[src/rtl/sync_fifo_param.sv]
// sync_fifo_param: parameterised single-clock FIFO with count, almost flags and error pulses.
// Define SYNC_FIFO_FWFT_EN for first-word-fall-through reads; default is 1-cycle registered reads.
module sync_fifo_param #(
  parameter int WIDTH = 32,
  parameter int DEPTH = 8,
  parameter int AF_LEVEL = 6,
  parameter int AE_LEVEL = 2,
  localparam int CW = $clog2(DEPTH + 1)
) (
  input  logic             clock,
  input  logic             reset,
  input  logic             wn,
  input  logic             rn,
  input  logic [WIDTH-1:0] DATAIN,
  output logic [WIDTH-1:0] DATAOUT,
  output logic             full,
  output logic             empty,
  output logic             almost_full,
  output logic             almost_empty,
  output logic [CW-1:0]    count,
  output logic             overflow,
  output logic             underflow
);
  localparam int AW = $clog2(DEPTH);
  logic [WIDTH-1:0] mem [DEPTH];
  logic [AW-1:0] wptr, rptr;
  logic wr_ok, rd_ok;
  function automatic logic [AW-1:0] inc(input logic [AW-1:0] p);
    return p == AW'(DEPTH - 1) ? '0 : p + 1'b1;
  endfunction
  always_comb begin
    full = count == CW'(DEPTH);
    empty = count == '0;
    almost_full = count >= CW'(AF_LEVEL);
    almost_empty = count <= CW'(AE_LEVEL);
    // a read on a full FIFO frees the slot the simultaneous write uses
    wr_ok = wn & (~full | rn);
    rd_ok = rn & ~empty;
  end
  always_ff @(posedge clock or negedge reset)
    if (!reset) begin
      wptr <= '0;
      rptr <= '0;
      count <= '0;
      overflow <= 1'b0;
      underflow <= 1'b0;
    end else begin
      if (wr_ok) wptr <= inc(wptr);
      if (rd_ok) rptr <= inc(rptr);
      count <= count + CW'(wr_ok) - CW'(rd_ok);
      overflow <= wn & ~wr_ok;
      underflow <= rn & ~rd_ok;
    end
  always_ff @(posedge clock)
    if (wr_ok) mem[wptr] <= DATAIN;
`ifdef SYNC_FIFO_FWFT_EN
  assign DATAOUT = empty ? '0 : mem[rptr];
`else
  always_ff @(posedge clock or negedge reset)
    if (!reset) DATAOUT <= '0;
    else if (rd_ok) DATAOUT <= mem[rptr];
`endif
endmodule
[config.mk]
export PLATFORM = ihp-sg13g2
export DESIGN_NAME = sync_fifo_param
export DESIGN_NICKNAME = d
export VERILOG_FILES = /design/src/rtl/sync_fifo_param.sv
export SDC_FILE = /design/constraint.sdc
export NUM_CORES = 1
export LEC_CHECK = 0
export BUFFER_PORTS_ARGS = -buffer_cell sg13g2_buf_2
export CAP_MARGIN = 20
export CORE_MARGIN = 25
export CORE_UTILIZATION = 60
export DETAILED_ROUTE_END_ITERATION = 8
export GPL_TIMING_DRIVEN = 0
export HOLD_SLACK_MARGIN = 0.03
export PLACE_DENSITY = 0.82
export SKIP_LAST_GASP = 1
export SLEW_MARGIN = 40
export SYNTH_ARGS = -nofsm -noshare
export SYNTH_HDL_FRONTEND = slang
export SYNTH_SLANG_ARGS = --single-unit
[constraint.sdc]
create_clock -name clock -period 1.65 [get_ports clock]
set_clock_uncertainty 0.1 [all_clocks]
set_input_delay 0.33 -clock clock [delete_from_list [all_inputs] [get_ports clock]]
set_output_delay 0.33 -clock clock [all_outputs]
set_load 0.02 [all_outputs]
==> run metrics, run 1 <==
outcome finished with violations; failing checks setup timing; Die Area 65,600 um2; Synth top area share 0.577; ranking of synthesized cells by area dfrbpq_1 58%, mux2_1 18%, o21ai_1 5.8%; CTS clk-pin slew, worst paths 30 ps; Req. time, crit path 1730 ps; Clock Tree Buf Depth 3; Initial Utilization 0.608; worst r2r src count[2]$_DFF_PN0_; main combinational cell family by area after synthesis multiplexers; Worst setup startpoint count[2]$_DFF_PN0_; critical path class flip-flop to flip-flop; logic depth of the worst register-to-register path 12; Seq cells post-synth 300; Max Freq 604 MHz; Worst Tran Pin Value 437 ps; via count 9,232; Power Density 1020 nW/um2; first-pass GRT wire length 76.9 mm; FP Rows 54; gr ovfl total 0; WP data arrival 1740 ps; IO Port Bufs 43; cell taking the most area after synthesis dfrbpq_1; Final nets 1,565; Slew Limit Fails 0; GRT Total Usage 0.104; root buf cell buf_8; placer's final routability congestion estimate 0.499; Num CTS Buffers 47; hpwl dp 38.8 mm; Via-to-Cell Ratio 6.03; CTS Sinks 300; worst slack, placed -516 ps; Remaining DRCs 0; Detailed Route Iter0 Violations 539; num tapcells 0; I/O pin count 78; post-synthesis mux area share 0.231; wire per inst 34.1 um; initial antenna violation count 0; min cycle time layout 1660 ps; largest net degree at the start of global routing 9; # diodes 0; top_reg_cell synth dfrbpq_1; worst-skew pair later-pin latency 300 ps; DIE HEIGHT 256 um; CP max FO 8; final setup margin -6.68 ps; length of the first detailed-routing pass in iterations 4; Hold Path Class input port to flip-flop; synth warn 1; share of cells above drive strength 1 0.137; max-fanout violation count 0; post-synthesis compound-gate area fraction 0.0603; library cells used by synthesis 29; Synth Cell Area 25,500 um2; core region area 41,900 um2; CTS tree done; Worst R2R End mem[4][8]$_DFFE_PP_; unrepaired setup endpoints after global routing yes; post-synthesis to final-layout area growth 21.5%; post-synthesis simple-gate area fraction 0.0728; Mapped Avg Cell Area 23.4 um2; Slew headroom 0.826; H-tree level count 3; fin crit share 1.00; Worst R2R Setup Slack -7 ps; Worst setup EP type flip-flop; synthesized instance count 1,087; antenna viol nets, final 0; worst vdd ir 14,400 uV; Final setup viols 4; Final Hold Viols 0; Total Power 0.0316 W; DIE WIDTH 256 um; startpoint types flip-flop; maxcap violations 0; vias in the first global route 9,706; leakage power 954 nW; worst hold slack 112 ps; share of the yosys chip area belonging to registers 0.577; post-synthesis xor/xnor area fraction 0.00399; worst setup path end mem[4][8]$_DFFE_PP_; Total Wirelength 52.1 mm
## layout by cell type (no fill, tap or decap)
| master | instances |
|---|---|
| and3_1 | 1 |
| a21oi_1 | 5 |
| dfrbpq_1 | 299 |
| nand2b_2 | 1 |
| a21o_1 | 1 |
| and2_1 | 2 |
| dfrbpq_2 | 1 |
| nand2_1 | 40 |
| nor2_1 | 2 |
| or4_1 | 4 |
| nand2b_1 | 130 |
| nand3b_1 | 2 |
| buf_16 | 41 |
| buf_8 | 57 |
| or2_1 | 3 |
| mux4_1 | 32 |
| xnor2_1 | 7 |
| inv_4 | 1 |
| buf_4 | 24 |
| buf_2 | 78 |
| nand3_1 | 3 |
| nand4_1 | 2 |
| tiehi | 256 |
| inv_1 | 7 |
| o21ai_1 | 163 |
| nor3_1 | 4 |
| mux2_1 | 257 |
| buf_1 | 100 |
| nor4_2 | 6 |
| nor2b_1 | 1 |
## final cells by class
class                   instances  area, um2
clock buffers                  49       2030
repair buffers                138       1560
flip-flops and latches        300      14700
plain buffers                 113       1400
fillers                      1621      11000
inverters                       7       38.1
tie cells                     256       1860
clock inverters                 1       10.9
multi-input cells             666       9390
## critical path, cell delays in order, from the launching register on
cell,delay (ps)
dfrbpq_2,210
buf_16,80
nand2b_2,100
nor4_2,40
buf_2,110
buf_8,90
buf_8,80
nor4_2,150
buf_1,130
buf_2,110
buf_8,90
buf_8,90
mux2_1,160
## cells by family after synthesis
| family | after synthesis |
|---|---|
| buffers and inverters | 120 |
| flip-flops | 300 |
| AND/OR/NAND/NOR | 201 |
| AO/OA/AOI/OAI | 169 |
| XOR/XNOR | 7 |
| other | 1 |
| multiplexers | 289 |
## worst min path at each step
stage | endpoint | depth (start not counted) | start | slack, ps
after CTS | underflow$_DFF_PN0_ | 2 | rn | 90
after detailed placement | DATAOUT[9]$_DFFE_PN0P_ | 2 | DATAOUT[9]$_DFFE_PN0P_ | 170
after global placement | DATAOUT[6]$_DFFE_PN0P_ | 2 | DATAOUT[6]$_DFFE_PN0P_ | 170
after global routing | overflow$_DFF_PN0_ | 2 | wn | 80
final | overflow$_DFF_PN0_ | 2 | wn | 110
after floorplan | mem[5][10]$_DFFE_PP_ | 1 | mem[5][10]$_DFFE_PP_ | 200
## flip-flops by register name, indices dropped and copies added (netlist names)
register   flops
rptr           3
count          4
overflow       1
DATAOUT       32
underflow      1
wptr           3
mem          256
## power breakdown
group          switching, W  internal [W]
Clock               0.00209       0.00392
Combinational       0.00440       0.00518
Sequential          0.00123        0.0148
## stage by stage
stage          instance area [um2]  setup TNS (ps)  std cells  utilization
5_1_grt                      31000            -626       1530        0.739
4_1_cts                      30800               0       1525        0.735
2_1_floorplan                27300               0       1342            -
3_3_place_gp                 27700               0       1385        0.661
3_5_place_dp                 28300          -84620       1460        0.674
6_report                     31000           -19.4       1530        0.739
## metal layers
metal / GRT usage / vias up / routed length [um]
Metal3: 0.164 / 172 / 22900
Metal2: 0.258 / 4350 / 27700
Metal4: 0.00265 / 0 / 1460
Metal1: - / 4710 / -
Metal5: 0 / - / 0
## timing repair
action | 4_1_cts | 5_1_grt
setup buffers | 15 | 6
endpoints found under the setup margin | 271 | 220
pin swaps | 6 | 3
gates resized for setup | 90 | 18
hold buffers | 0 | 0
## synth_stat cells (2+ instances only)
cell and count:
a21oi_1 5, and2_1 2, buf_1 65, buf_2 10, buf_4 12, buf_8 25
dfrbpq_1 300, inv_1 7, mux2_1 257, mux4_1 32, nand2_1 40, nand2b_1 130
nand3_1 3, nand3b_1 2, nand4_1 2, nor2_1 2, nor3_1 4, nor4_2 5
o21ai_1 163, or2_1 3, or4_1 4, xnor2_1 7
(Power assumes the default switching activity.)
==> run 2, diff against run 1 <==
Settings changed: PLACE_DENSITY 0.82 to 0.83.
==> run 2 against run 1 <==
Effect of this change: the flow now finishes without violations; non-clock buffer count down 1; first-iteration DRC count down 4.6%; wire length up 1.1%; critical path depth down 1; die area unchanged; critical path type unchanged; largest power group unchanged.
==> run metrics, run 2 (same netlist as run 1, synthesis figures left out) <==
outcome complete, no violations; share of cells above drive strength 1 0.137 (+0.000743); Worst Tran Pin Value 436 ps (-1.27 ps); wire per inst 34.4 um (+1.1%); worst-skew pair later-pin latency 310 ps (about the same); Total Wirelength 52.7 mm (+1.1%); # diodes 0 (unchanged); Hold Path Class input port to flip-flop; routed length on Metal4 1.58 mm (+7.9%); clock network power share 0.190 (about the same); post-synthesis to final-layout area growth 21.5% (about the same); CTS tree done; core region area 41,900 um2 (unchanged); Sequential Power Share 0.508 (about the same); Die Area 65,600 um2 (unchanged); DIE WIDTH 256 um (unchanged); Metal3 WL 23.0 mm (+0.47%); most common cell after layout, fill and taps aside dfrbpq_1; Final Hold Viols 0 (unchanged); min cycle time layout 1610 ps (-44.0 ps); CTS Sinks 300 (unchanged); multi-input combinational cell area 9390 um2 (unchanged); maxcap violations 0 (unchanged); WP data arrival 1700 ps (-40 ps); startpoint types flip-flop; Placed Area 28,300 um2 (unchanged); GRT Total Usage 0.104 (+0.000220); leading registers by flop count mem: 256 flops, DATAOUT: 32 flops, count: 4 flops; hpwl dp 38.9 mm (about the same); H-tree level count 3 (unchanged); IO Port Bufs 43 (unchanged); Worst R2R Setup Slack 40 ps (+40 ps); Max Freq 620 MHz (+2.7%); Remaining DRCs 0 (unchanged); fin crit share 0.977 (-0.0267); fin cells 1,529 (-0.065%); root buf cell buf_8; min-delay src rn; initial antenna violation count 0 (unchanged); Hold Path End underflow$_DFF_PN0_; Num CTS Buffers 47 (unchanged); Via-to-Cell Ratio 6.16 (+2.1%); Psw 0.00771 W (-0.20%); Worst R2R End mem[7][2]$_DFFE_PP_; DIE HEIGHT 256 um (unchanged); length of the first detailed-routing pass in iterations 4 (unchanged); register area 14,700 um2 (unchanged); Req. time, crit path 1740 ps (about the same); Int Pwr 0.0239 W (about the same); worst vdd ir 14,700 uV (+2.2%); logic depth of the worst register-to-register path 11 (-1); max-fanout violation count 0 (unchanged); vias in the first global route 9,693 (-0.13%); critical path class flip-flop to flip-flop; commonest non-fill, non-tap cells in the layout 299 x dfrbpq_1, 257 x mux2_1, 256 x tiehi; via count 9,423 (+2.1%); Worst setup EP type flip-flop; Slew Limit Fails 0 (unchanged); dpl cells 1,460 (unchanged); gr ovfl total 0 (unchanged); Worst Hold Depth 2 (unchanged); FP Rows 54 (unchanged); Power Density 1020 nW/um2 (about the same); CTS clk-pin slew, worst paths 30 ps (about the same); placer's final routability congestion estimate 0.494 (-0.98%); I/O pin count 78 (unchanged); sw frac 0.244 (-0.000386); first-pass GRT wire length 76.6 mm (-0.34%); CP max FO 8 (unchanged); # fillers 1,605 (-0.99%); Detailed Route Iter0 Violations 514 (-4.6%); cell area after layout 31,000 um2 (about the same); Initial Utilization 0.608 (unchanged); combinational power share 0.302 (about the same); num tapcells 0 (unchanged); DRT Metal2 WL 28.0 mm (+1.2%); Clock Tree Buf Depth 3 (unchanged); unrepaired setup endpoints after global routing yes; Slew headroom 0.826 (about the same); leakage power 955 nW (+0.11%); worst r2r src count[2]$_DFF_PN0_; max FFs per register 256 (unchanged); Final nets 1,564 (-0.064%); largest net degree at the start of global routing 9 (unchanged); Top reg by flops mem; antenna viol nets, final 0 (unchanged); Final setup viols 0 (-4)
## run 2: timing repair
| action | 4_1_cts | 5_1_grt |
|---|---|---|
| pin swaps | 6 | 4 |
| hold buffers | 0 | 0 |
| setup buffers | 13 | 7 |
| endpoints found under the setup margin | 272 | 230 |
| gates resized for setup | 81 | 31 |
## run 2: power by group through the flow
stage	Sequential, W	Combinational (W)	Clock (W)
5_1_grt	0.0163	0.0103	0.00628
2_1_floorplan	0.0159	0.00643	0
4_1_cts	0.0160	0.00936	0.00602
6_report	0.0161	0.00955	0.00601
3_5_place_dp	0.0161	0.00905	0
3_3_place_gp	0.0159	0.00847	0
## run 2: final cells by class
cell class	instances	area share
flip-flops and latches	300	0.475
inverters	7	0.00123
clock buffers	49	0.0655
clock inverters	1	0.000352
tie cells	256	0.0600
plain buffers	113	0.0452
repair buffers	137	0.0499
multi-input cells	666	0.303
## run 2: critical path, stage by stage, from the launching register on
cell	delay (ps)
dfrbpq_2	210
buf_16	80
nand2b_2	90
nor4_2	30
buf_2	100
buf_8	80
buf_4	90
nor4_2	210
buf_2	150
buf_8	90
buf_8	90
mux2_1	160
## run 2: per-layer routing
layer,part of all wire,GRT usage
Metal2,0.53,0.262
Metal3,0.44,0.162
Metal4,0.030,0.00139
Metal5,0,0
## run 2: worst max-delay path by stage
stage                                  start              endpoint  slack, ps
final                     count[2]$_DFF_PN0_   mem[7][2]$_DFFE_PP_         40
after global placement                    wn  mem[4][19]$_DFFE_PP_         20
after global routing      count[2]$_DFF_PN0_   mem[7][2]$_DFFE_PP_        -40
after detailed placement                  wn  mem[6][16]$_DFFE_PP_       -520
after floorplan           count[2]$_DFF_PN0_    count[1]$_DFF_PN0_        160
after CTS                 count[2]$_DFF_PN0_  mem[7][17]$_DFFE_PP_          2
## run 2: metrics by stage
stage | hold slack (ps) | setup TNS (ps) | util | total power, W | setup WS, ps
final | 111 | 0 | 0.738 | 0.0316 | 37.3
after global routing | 65.3 | -808 | 0.738 | 0.0328 | -36.2
after CTS | 84.1 | 0 | 0.733 | 0.0314 | 1.61
after detailed placement | 175 | -89410 | 0.674 | 0.0251 | -520
after global placement | 170 | 0 | 0.661 | 0.0244 | 23.8
after floorplan | 197 | 0 | - | 0.0223 | 163
==> run 3, diff against run 2 <==
Settings changed: REMOVE_ABC_BUFFERS set to 1.
==> run 3 against run 2 <==
Effect of this change: worst setup slack improved by 22 ps; worst hold slack gained 31 ps; critical path depth fell by 2; clock power is 0.7% lower; register-to-register slack better by 20 ps; fmax is 1.4% higher; first-iteration DRC count down 18%; cell area down 3.3%; via count shrank 7.2%; clock-buffer cell count unchanged; non-clock buffer count is 49 lower; critical endpoint is now mem[5][26]$_DFFE_PP_; wire length is 14% lower.
==> run metrics, run 3 (same netlist as run 1, synthesis figures left out) <==
worst slack, placed -727 ps (-207 ps); outcome complete, no violations; GRT Metal3 Usage 0.143 (-0.0198); Worst setup EP type flip-flop; WP data arrival 1670 ps (-30 ps); CTS clk-pin slew, worst paths 20 ps (about the same); startpoint types input port; largest net degree at the start of global routing 9 (unchanged); min cycle time layout 1590 ps (-21.6 ps); leading registers by flop count mem: 256 flops, DATAOUT: 32 flops, count: 4 flops; wire per inst 30.6 um (-11%); max-fanout violation count 0 (unchanged); setup TNS 0 ps (unchanged); I/O pin count 78 (unchanged); worst hold slack 142 ps (+30.6 ps); max FFs per register 256 (unchanged); Via-to-Cell Ratio 5.91 (-4.2%); leakage power 988 nW (+3.4%); slowest library cell on the worst path buf_1; critical path class input port to flip-flop; maxcap violations 0 (unchanged); Hold Path Class input port to flip-flop; Die Area 65,600 um2 (unchanged); share of cells above drive strength 1 0.132 (-0.00559); Total Wirelength 45.2 mm (-14%); Metal4 Use GR 0.00166 (+0.000265); CP max FO 8 (unchanged); post-synthesis to final-layout area growth 17.5%; antenna viol nets, final 0 (unchanged); hold_buf cts 0 (unchanged); Final setup viols 0 (unchanged); FP Rows 54 (unchanged); Top reg by flops mem; # diodes 0 (unchanged); Req. time, crit path 1730 ps (about the same); crit path cell chain buf_2, inv_1, buf_1, buf_1, nor4_2, buf_2, buf_4, buf_4, mux2_1; via count 8,741 (-7.2%); Power Density 1020 nW/um2 (-0.32%); Largest delay share family, worst path buffers and inverters; length of the first detailed-routing pass in iterations 4 (unchanged); Num CTS Buffers 47 (unchanged); placer's final routability congestion estimate 0.509 (+3.0%); Slew Limit Fails 0 (unchanged); GRT Total Usage 0.0911 (-0.0128); Final Hold Viols 0 (unchanged); DIE HEIGHT 256 um (unchanged); gr ovfl total 0 (unchanged); IO Port Bufs 77 (+79%); vias in the first global route 9,217 (-4.9%); fin crit share 0.964 (-0.0131); Detailed Route Iter0 Violations 424 (-18%); Crit path buffers/inverters 7 (unchanged); H-tree level count 3 (unchanged); DIE WIDTH 256 um (unchanged); initial antenna violation count 0 (unchanged); Worst Tran Pin Value 473 ps (+37.2 ps); slowest stage delay, CP 190 ps (-20 ps); root buf cell buf_8; Max Freq 629 MHz (+1.4%); Placed Area 27,500 um2 (-2.6%); most common cell after layout, fill and taps aside dfrbpq_1; core region area 41,900 um2 (unchanged); fin cells 1,480 (-3.2%); Clock Tree Buf Depth 3 (unchanged); dpl cells 1,427 (-2.3%); Final nets 1,515 (-3.1%); num tapcells 0 (unchanged); CTS tree done; Slew headroom 0.811 (-0.0148); GRT Metal2 Usage 0.229 (-0.0331); worst-skew pair later-pin latency 310 ps (about the same); hpwl dp 32.1 mm (-17%); first-pass GRT wire length 68.9 mm (-10%); busiest grt layer Metal2; CTS Sinks 300 (unchanged); Remaining DRCs 0 (unchanged); commonest non-fill, non-tap cells in the layout 297 x dfrbpq_1, 257 x mux2_1, 256 x tiehi; Initial Utilization 0.608 (unchanged); final setup margin 58.9 ps (+21.6 ps); worst vdd ir 22,300 uV (+52%); cell area after layout 29,900 um2 (-3.3%)
## run 3: cell count changes in the layout (fill, tap and decap cells not counted), moves of 2 or more
cell      before  now
dfrbpq_1     299  297
buf_1         98   67
buf_8         56   19
buf_4         25   14
buf_2         79  110
dfrbpq_2       1    3
## run 3: metal layers
metal,vias up,wire (um)
Metal5,-,7
Metal2,3988,24200
Metal4,2,1100
Metal3,142,19900
Metal1,4609,-
## run 3: layout make-up
type / count / area (um2)
Clock inverter: 1 / 10.9
Sequential cell: 300 / 14700
Multi-Input combinational cell: 666 / 9390
Tie cell: 256 / 1860
Timing Repair Buffer: 201 / 1920
Clock buffer: 49 / 2030
Inverter: 7 / 38.1
Fill cell: 1704 / 12000
## run 3: timing repair
item,4_1_cts,5_1_grt
gates resized for setup,71,21
endpoints found under the setup margin,268,139
pin swaps,3,0
setup buffers,7,2
## run 3: worst paths after layout
path | start | to | slack (ps) | cells past startpoint
max in group asynchronous | reset | DATAOUT[3]$_DFFE_PN0P_ | 500 | 4
min in group asynchronous | reset | rptr[0]$_DFFE_PN0P_ | 420 | 2
max | wn | mem[5][26]$_DFFE_PP_ | 60 | 9
min reg2reg | DATAOUT[1]$_DFFE_PN0P_ | DATAOUT[1]$_DFFE_PN0P_ | 180 | 2
min | rn | underflow$_DFF_PN0_ | 140 | 2
max reg2reg | count[0]$_DFF_PN0_ | mem[1][9]$_DFFE_PP_ | 60 | 7
## run 3: metrics by stage
stage | total power [W] | util
finish | 0.0305 | 0.714
global route | 0.0318 | 0.714
CTS | 0.0305 | 0.713
detailed placement | 0.0243 | 0.657
global placement | 0.0234 | 0.636
floorplan | 0.0217 | -
## run 3: report_power, final
part / internal [W] / total (W) / switching (W)
registers: 0.0148 / 0.0160 / 0.00122
clock network: 0.00392 / 0.00597 / 0.00205
logic: 0.00473 / 0.00848 / 0.00375
